--- src/rtl/x_load_ctrl.sv ---
// Sequencer for the matrix unit's X operand buffer: fetches packed X words from ROM
// column by column, then drives the per-column shift/MAC window.
module x_load_ctrl #(
    parameter int ADDR_W       = 4,
    parameter int BASE_ADDR    = 0,
    parameter int N_COLS       = 8,
    parameter int FIRST_WORDS  = 2,
    parameter int OTHER_WORDS  = 1,
    parameter int SHIFT_CYCLES = 4
) (
    input  logic              clk,
    input  logic              rst,
    input  logic              start,
    input  logic              clr,
    input  logic              rom_valid,
    input  logic              mac_ready,
    output logic [ADDR_W-1:0] rom_addr,
    output logic              load_en,
    output logic [2:0]        col_counter,
    output logic              x_shift,
    output logic              mac_en,
    output logic              busy,
    output logic              done
);

    localparam int MAX_WORDS = (FIRST_WORDS > OTHER_WORDS) ? FIRST_WORDS : OTHER_WORDS;
    localparam int WORD_W    = $clog2(MAX_WORDS + 1);
    localparam int BEAT_W    = (SHIFT_CYCLES > 1) ? $clog2(SHIFT_CYCLES) : 1;

    typedef enum logic [1:0] {
        IDLE,
        LOAD,
        SHIFT,
        DONE
    } state_t;

    state_t            state;
    logic [WORD_W-1:0] words;
    logic [BEAT_W-1:0] beats;
    logic [WORD_W-1:0] word_target;
    logic              last_word;
    logic              last_beat;
    logic              last_col;

    // Column 0 carries extra words, so its load phase is longer.
    always_comb begin
        word_target = (col_counter == 3'd0) ? WORD_W'(FIRST_WORDS) : WORD_W'(OTHER_WORDS);
        last_word   = (words == word_target - WORD_W'(1));
        last_beat   = (beats == BEAT_W'(SHIFT_CYCLES - 1));
        last_col    = (col_counter == 3'(N_COLS - 1));
    end

    always_ff @(posedge clk) begin
        if (!rst) begin
            state       <= IDLE;
            rom_addr    <= ADDR_W'(BASE_ADDR);
            col_counter <= 3'd0;
            words       <= '0;
            beats       <= '0;
        end else if (clr) begin
            // Abort keeps the address and column so the last position stays visible.
            state <= IDLE;
            words <= '0;
            beats <= '0;
        end else begin
            case (state)
                IDLE: begin
                    if (start) begin
                        state       <= LOAD;
                        rom_addr    <= ADDR_W'(BASE_ADDR);
                        col_counter <= 3'd0;
                    end
                end
                LOAD: begin
                    if (rom_valid) begin
                        rom_addr <= rom_addr + ADDR_W'(1);
                        if (last_word) begin
                            words <= '0;
                            state <= SHIFT;
                        end else begin
                            words <= words + WORD_W'(1);
                        end
                    end
                end
                SHIFT: begin
                    if (mac_ready) begin
                        if (last_beat) begin
                            beats <= '0;
                            if (last_col) begin
                                state <= DONE;
                            end else begin
                                col_counter <= col_counter + 3'd1;
                                state       <= LOAD;
                            end
                        end else begin
                            beats <= beats + BEAT_W'(1);
                        end
                    end
                end
                DONE: begin
                    state <= IDLE;
                end
                default: begin
                    state <= IDLE;
                end
            endcase
        end
    end

    // Strobes are gated by clr so nothing is accepted or shifted in the abort cycle.
    always_comb begin
        load_en = (state == LOAD) && !clr;
        x_shift = (state == SHIFT) && mac_ready && !clr;
        mac_en  = x_shift;
        done    = (state == DONE) && !clr;
        busy    = (state != IDLE);
    end

endmodule

--- config.mk ---
export PLATFORM = asap7
export DESIGN_NAME = x_load_ctrl
export DESIGN_NICKNAME = d
export VERILOG_FILES = /design/src/rtl/x_load_ctrl.sv
export SDC_FILE = /design/constraint.sdc
export NUM_CORES = 1
export LEC_CHECK = 0
export ABC_AREA = 1
export BUFFER_PORTS_ARGS = -buffer_cell BUFx2_ASAP7_75t_R
export CORE_MARGIN = 1
export CORE_UTILIZATION = 60
export CORNER = WC
export DETAILED_ROUTE_END_ITERATION = 6
export MAX_ROUTING_LAYER = M5
export PLACE_DENSITY = 0.93
export SYNTH_ARGS = -nofsm -noshare
export SYNTH_HDL_FRONTEND = slang
export SYNTH_SLANG_ARGS = --single-unit
--- constraint.sdc ---
# times in ps, capacitances in fF
create_clock -name clk -period 840 [get_ports clk]
set_clock_uncertainty 5 [all_clocks]
set_input_delay 126 -clock clk [delete_from_list [all_inputs] [get_ports clk]]
set_output_delay 126 -clock clk [all_outputs]
set_load 2 [all_outputs]
==> impl_summary.md, run 1 <==
Route
The total via count after detailed routing is 1035. After detailed routing, the number of remaining DRC violations is 0. In the detailed route, the total length drawn on M3 is 123 microns. The routed wire length is 243 microns. In the routed layout, each cell is associated on average with a via count of 5.85.

The M4 routed wirelength is around 15 microns. In the final routing, the length of wire on M2 measures 92 microns. The DRC violation total after the first TritonRoute iteration is 7. The first detailed-routing pass took 2 iterations. The detail route stage leaves a number of antenna-violating nets equal to 0.

The routed wirelength normalized by instance count is around 1.4 microns.

Die
The number of placement rows is 18. From left edge to right edge, the die measures 7.02 microns. The placeable core area is 24.1 sq um. The die covers about 49 sq um. The initial utilization of the core area, before any placement, comes to a little over three fifths.

The height of the die is around 7 microns. For this design the top-level I/O count stands at 18.

Clock tree
Clock tree synthesis inserted a total of 3 buffers. In this run the clock root is driven by a BUFx2_ASAP7_75t_R. After clock tree synthesis, the repair step resized 0 gates.

The tree built by TritonCTS fans out to 13 sinks. Counting along the longest clock path gives a buffer depth of 2. The number of setup buffers added after CTS is 0. In this run, post-CTS hold repair placed 0 buffers.

The clock reaches the later pin of the worst-skew pair after 62 ps. Clock-pin slew was measured on the worst setup and hold paths at 37 ps. CTS built an H-tree with a depth of 1. The clock tree from TritonCTS is done.

Critical path
The master of the slowest instance on the critical path is DFFHQNx1_ASAP7_75t_R. The worst-path maximum fanout is 7. The class of the most critical setup path is flop to output port. The signal on the critical path passes through AND3x1 -> AND2x2 -> BUFx2.

The worst setup path is launched from a flop. STA puts the critical path data required time at 709 ps. The worst setup path is captured at an output port. The end of the worst register-to-register path is rom_addr[1]$_SDFFE_PN0P_. The critical path arrival is 393 ps. The largest single stage delay on the critical path is 175 ps. The depth of the most critical reg-to-reg path is 5. In this run the register-to-register setup slack is 421 ps. The start of the worst register-to-register path is state[0]$_SDFFE_PP0P_.

Placed design
The half-perimeter wire length of the detailed placement result is 205 microns. The count of buffers added on input and output ports is 17. The worst slack after detailed placement is roughly 400 ps. The global placement routability congestion is 0.563.

Hold path
The min-delay analysis places its worst path in the category flop to flop. The source of the worst hold timing path is beats[1]$_SDFFE_PP0P_. The count of cells along the worst hold path is 1. For hold timing, the worst endpoint is beats[1]$_SDFFE_PP0P_.

Synthesis
The basic-gate share of the synthesized area counting and, or, nand and nor cells is 37.5%. Summed over its instances, the top area cell type makes up 25.1% of the synthesized netlist area. Counting flops and latches in the post-synthesis netlist gives 13. Summing the areas of all xor and xnor instances in the mapped netlist gives 1.06% of the synthesized area. The cell count after synthesis is 123.

For this run, the number of Yosys warnings is 1. The largest total area in the synthesized netlist belongs to DFFHQNx1_ASAP7_75t_R. After synthesis, the largest family of logic cells by area is simple AND/OR/NAND/NOR gates. The number of different library cells used by synthesis comes to 23.

The post-synthesis adder-cell area fraction is 0%. The share of synthesized area occupied by flip-flops and latches is 25.1%. The leading cell type by number of instances after synthesis is NAND2x1_ASAP7_75t_R. The number of nets in the synthesized netlist is 129.

Counting flops with an async set or reset pin after synthesis yields a share of 0%. In this run the mean area of a mapped cell was 0.123 sq um. Ranked by total cell area, the synthesized netlist is headed by DFFHQNx1_ASAP7_75t_R, AOI21x1_ASAP7_75t_R, NAND2x1_ASAP7_75t_R. The dominant synthesized flop cell is DFFHQNx1_ASAP7_75t_R. The post-synth design cell area is around 15 sq um. The complex-gate fraction of the synthesized area is 24.4%. Counting instances in the post-synthesis netlist gives the leading cell types as NAND2x1_ASAP7_75t_R, AOI21x1_ASAP7_75t_R, DFFHQNx1_ASAP7_75t_R, INVx1_ASAP7_75t_R, NOR2x1_ASAP7_75t_R.

STA
For the pin with the worst max-slew slack, the measured transition is 220 ps. Timing would allow up to 1910 MHz. In the finished design, the share of the clock period the worst path needs comes to 62.4%. The worst max-slew margin expressed relative to the limit is 31.2%. The shortest clock period the worst path allows after layout is 524 ps. After routing, the total negative slack on setup checks comes to 0 ps.

Final hold analysis gives a worst-case slack of approximately 85 ps. The count of endpoints failing setup in the final report is 0. The final number of max-transition violations was 0. Once routing completed, OpenROAD measured the worst setup slack at 316 ps. Setup repair after global routing left no endpoint under its margin. The number of hold-slack violations in the final timing report is 0.

Final layout
The area of the multi-input gates is 9.52 sq um. The layout overhead on the synthesized area is 13.1%. At the end of the flow, the number of nets in the layout was 148. The layout has 124 filler cells. The diode insertion count for antenna repair is 0. The combined flip-flop and latch cell area is between 3 and 4 sq um. The share of post-route cells with drive strength above 1 is 31.9%.

Global routing
The remaining global-route overflow is 0. The via count of the first global-routing pass was 1010. The first-pass GRT wire length is about 430 microns. Across every metal layer, demand over resource in global routing totals 8.83%. Entering global routing, the biggest net connects 9 pins.

Power
The worst-case vdd ir drop is 927 uV. The total leakage power is 207 nW. The power density relative to cell area is ~2000 mW/mm^2.

Run
The max-cap check violation count is 0.

Status
The run finished with clean final reports.
==> flip-flops by register name (all words and copies together), names as in the netlist <==
register	flops
words	2
state	2
rom_addr	4
beats	2
col_counter	3
==> metrics by stage <==
stage	instances	instance area (sq um)	total power, mW	util [%]
after global routing	177	17.1	0.0354	70.8
after CTS	177	17.1	0.0344	70.8
final	177	17.1	0.0343	70.8
after global placement	173	16.8	0.0263	69.6
after detailed placement	173	16.8	0.0264	69.6
after floorplan	123	15.1	0.0252	-
==> layout by cell type, fill, tap and decap left out, drive strengths merged, types with 2 or more instances in the layout <==
cell     n
BUF     21
DFFHQN  13
OA21     3
NAND3    5
AND2     3
NOR2    17
NOR3     2
AO21     5
NAND2   20
INV     21
AND3     5
AOI21   13
OAI21    9
==> worst max-delay path, delay by kind of cell, from the launching register on <==
family | cells | cell delay, ps
and+or+nand+nor | 2 | 123
DFF | 1 | 175
buffers and inverters | 1 | 32
==> logic make-up after synthesis <==
group                  after synthesis
AND/OR/NAND/NOR                     53
AO/OA/AOI/OAI                       32
buffers and inverters               24
flip-flops                          13
XOR/XNOR                             1
==> layout make-up <==
type                       instances  area share (%)
clock buffer                       4            1.71
tap                               36            6.14
multi-input combinational         86            55.7
timing repair buffer              17            7.25
inverter                          21            7.00
sequential                        13            22.2
==> power by group <==
part	switching (mW)	leakage (nW)	internal (mW)
Clock	0.00468	3.77	0.00375
Sequential	0.00106	33.2	0.0149
Combinational	0.00612	170	0.00350
Total	0.0119	207	0.0222
==> metal layers <==
metal | GRT usage (%) | part of all wire [%]
M7 | - | 0
M5 | 3.19 | 4.9
M3 | 13.8 | 51
M4 | 1.77 | 6.2
M6 | - | 0
M2 | 14.3 | 38
==> how the worst max path moves through the flow <==
stage / from / to / cells past startpoint
after floorplan: state[1]$_SDFFE_PP0P_ / x_shift / 5
after global placement: state[0]$_SDFFE_PP0P_ / mac_en / 3
after detailed placement: state[0]$_SDFFE_PP0P_ / mac_en / 3
after CTS: state[0]$_SDFFE_PP0P_ / mac_en / 3
after global routing: state[0]$_SDFFE_PP0P_ / mac_en / 3
final: state[0]$_SDFFE_PP0P_ / mac_en / 3
Power figures use the tool's default switching activity.
==> run 2: changes to the inputs <==
- ABC_AREA: 1 -> 0
- CORE_UTILIZATION: 60 -> 50
- PLACE_DENSITY: 0.93 -> 0.85
- clock period: 840 -> 460 ps (I/O delays scaled with it)
==> run 2 against run 1 <==
Design area decreased by 13%. Power grew 47%. Critical path depth grew 1. Sequential share of layout area is 3.4 points higher. Combinational power decreased by 23%. Sequential power is 71% higher. Register-to-register slack worse by 340 ps. Count of clock-buffer cells in the layout unchanged. Non-clock buffer count is 1 higher. Global-route usage fell by 0.83 points. Via count down 4.1%. Critical endpoint unchanged. Largest power group unchanged.
==> impl_summary.md, run 2 <==
Status
The run finished with clean final reports.

Global routing
The remaining global-route overflow is 0. Global routing used under 10% of the available tracks across all layers. Entering global routing, the biggest net connects 13 pins. The via count of the first global-routing pass is approximately 910.

The first-pass GRT wire length is 395 microns.

Critical path
In this run the critical register-to-register path is launched from state[0]$_SDFFE_PP0P_. At the worst endpoint, the required time is 386 ps. STA classifies the critical path endpoint as an output port.

The minimum setup slack among reg-to-reg paths is 83 ps. The startpoint kind of the worst setup timing path is a flop. The end of the worst register-to-register path is rom_addr[2]$_SDFFE_PN0P_. The depth of the most critical reg-to-reg path is 4.

The critical path arrival is about 370 ps. Along the worst path, the maximum fanout reaches 9. The worst setup path is of the flop to output port kind.

Clock tree
The buffer levels on the longest clock path is 2. The clock transition at the register clock pins on the worst setup and hold paths after CTS is 38 ps. Clock tree synthesis inserted a total of 3 buffers. The clock tree from TritonCTS is done. The count of H-tree levels built during CTS is 1.

The clock net sink count is 13. Clock latency on the worst-skew pair, taken at its later pin, is 62 ps. The tree is rooted in a BUFx2_ASAP7_75t_R.

Hold path
The worst hold path terminates at state[1]$_SDFFE_PP0P_. The source of the worst hold timing path is clr. Counting instances, the worst hold path has a depth of 3.

The type of the most critical hold path is input port to flop.

Route
After detailed routing, the average wire length per cell comes to 1.46 microns. The number of remaining DRC errors is 0. For this block, the via count after detailed routing is 993. Summed over all nets, wire length on M3 after detailed routing comes to 115 microns. After the first detailed-routing iteration, the DRC count stood at between 50 and 60. Dividing the detail-routed via count by the number of cells gives about 6.3. The detail route stage leaves a number of antenna-violating nets equal to 0. The highest metal layer with signal wires is M5. The total iterations of the first detailed-routing run is 2. The routed wire length is 231 microns.

The post-route M2 wirelength is about 90 microns. The M4 routed wirelength is about 15 microns.

Die
The placeable core area is 24.7 sq um. The initial utilization of the core area, before any placement, comes to 52.9%. The number of placement rows is 18. The number of I/O pins is 18. The floorplan die width is 7.11 microns. The die covers 50.5 sq um. The height of the die is about 7.1 microns.

Power
The worst-case vdd ir drop is approximately 1700 uV. The sum of internal, switching and leakage power is between 0.05 and 0.06 mW. The total leakage power is 197 nW.

The power density relative to cell area is 3390 mW/mm^2.

STA
Setup repair after global routing left no endpoint under its margin. At the pin with the least slew margin, the transition time is 172 ps. The final number of max-transition violations is 0. The final sum of negative setup slack is 0 ps.

The final critical-path share of the clock period is a little over nine tenths. The minimum setup slack in the final design is ~11 ps. The timing-limited maximum frequency is 2230 MHz. The shortest clock period the worst path allows after layout is 449 ps. Setup violations remaining at the end of the flow were counted as 0. The worst max-slew margin expressed relative to the limit is 46.3%. The number of hold-slack violations in the final timing report is 0.

Final layout
The repair_antennas step left the layout with diodes totalling 0. The layout overhead on the synthesized area is 14.2%. The total number of nets in the final design is 129. Of the cells placed in the final design, the portion with a size suffix greater than 1 is 41.0%. The library cells used most frequently in the layout, excluding fill and tap cells, are BUFx2_ASAP7_75t_R, INVx1_ASAP7_75t_R, DFFHQNx1_ASAP7_75t_R, AND3x1_ASAP7_75t_R, AND2x2_ASAP7_75t_R.

The largest registers in the layout are rom_addr x4, col_counter x3. Leaving out fill and tap cells, the most frequent cell in the layout is BUFx2_ASAP7_75t_R. The register bank with the most flops is rom_addr. The register with the most flip-flops in the layout has 4 of them.

Synthesis
For this run, the number of Yosys warnings is 1. The share of the Yosys chip area taken by registers is around 29%. In the synthesized netlist, the cells that appear most often are INVx1_ASAP7_75t_R, DFFHQNx1_ASAP7_75t_R, AND3x1_ASAP7_75t_R. The post-synth design cell area is 13.0 sq um. In the synthesized netlist the async set-or-reset flop fraction comes to 0%. Among all flip-flop cells after synthesis, the most frequent one is DFFHQNx1_ASAP7_75t_R. The top cell type by area accounts for 29.1% of the synthesized area. The leading cell type by number of instances after synthesis is INVx1_ASAP7_75t_R. The unique cell type count in the Yosys netlist is 29. The post-synthesis cell type with the largest combined area is DFFHQNx1_ASAP7_75t_R. Averaged over all synthesized cells, the footprint is about 0.12 sq um. Ranked by total cell area, the synthesized netlist is headed by DFFHQNx1_ASAP7_75t_R, AND3x1_ASAP7_75t_R, AND2x2_ASAP7_75t_R.

The synthesized flop and latch total is 13. In the synthesized netlist, the number of instances is between 100 and 150. Synthesis produced a netlist with a net count of 115.

Placed design
The number of port buffers is 17. The global placement routability congestion is 0.492. The half-perimeter wire length of the detailed placement result is 180 microns. The worst slack after detailed placement is 83.6 ps.

Run
Max-cap violations in this run came to 0.
-- run 2: metrics by stage --
stage                     std cells  hold slack [ps]  cell area, sq um  utilization [%]
final                           158             46.0              14.9             60.4
after global routing            158             48.0              14.9             60.4
after floorplan                 109             79.7              13.0                -
after detailed placement        154             95.0              14.6             59.2
after CTS                       158             48.4              14.9             60.3
after global placement          154             93.8              14.6             59.2
-- run 2: layer usage --
| metal | track usage [%] | vias up |
|---|---|---|
| M1 | - | 400 |
| M2 | 13.6 | 533 |
| M3 | 11.8 | 45 |
| M4 | 2.17 | 15 |
| M5 | 2.39 | 0 |
| M6 | - | 0 |
| M7 | - | - |
-- run 2: layout make-up --
| cell class | count | area, sq um |
|---|---|---|
| Clock buffer | 4 | 0.292 |
| Fill cell | 136 | 9.77 |
| Tap cell | 36 | 1.05 |
| Inverter | 16 | 0.758 |
| Multi-Input combinational cell | 71 | 7.68 |
| Timing Repair Buffer | 18 | 1.31 |
| Sequential cell | 13 | 3.81 |
-- run 2: cells by family (layout without fill, tap and decap cells) --
logic type      Yosys count  after routing  synth area share (%)
xor+xnor                  3              3                  3.69
compound gates           21             21                  21.0
simple gates             47             47                  34.2
buf+inv                  25             38                  12.1
flops                    13             13                  29.1
-- run 2: worst max-delay path, cell delays in order, from the launching register on --
cell,delay (ps)
DFFHQNx2_ASAP7_75t_R,125
INVx1_ASAP7_75t_R,58
AND3x1_ASAP7_75t_R,59
AND2x2_ASAP7_75t_R,37
BUFx2_ASAP7_75t_R,32
-- run 2: how the worst max path moves through the flow --
stage | from | to | slack [ps] | depth (start not counted)
floorplan | state[1]$_SDFFE_PP0P_ | x_shift | 121 | 4
global placement | state[1]$_SDFFE_PP0P_ | mac_en | 94 | 4
detailed placement | state[1]$_SDFFE_PP0P_ | mac_en | 84 | 4
CTS | state[1]$_SDFFE_PP0P_ | mac_en | 9 | 4
global route | state[1]$_SDFFE_PP0P_ | mac_en | 4 | 4
finish | state[1]$_SDFFE_PP0P_ | mac_en | 11 | 4
-- run 2: where the power goes --
group | total (mW) | internal [mW] | switching (mW)
sequential | 0.0273 | 0.0266 | 0.000727
clock | 0.0157 | 0.00686 | 0.00881
combinational | 0.00750 | 0.00317 | 0.00417
total | 0.0505 | 0.0366 | 0.0137
-- run 2: what timing repair did --
item | 4_1_cts | 5_1_grt
endpoints found under the setup margin | 0 | 2
gates resized for setup | 0 | 1
endpoints found under the hold margin | 0 | 0
hold buffers | 0 | 0
setup buffers | 0 | 0
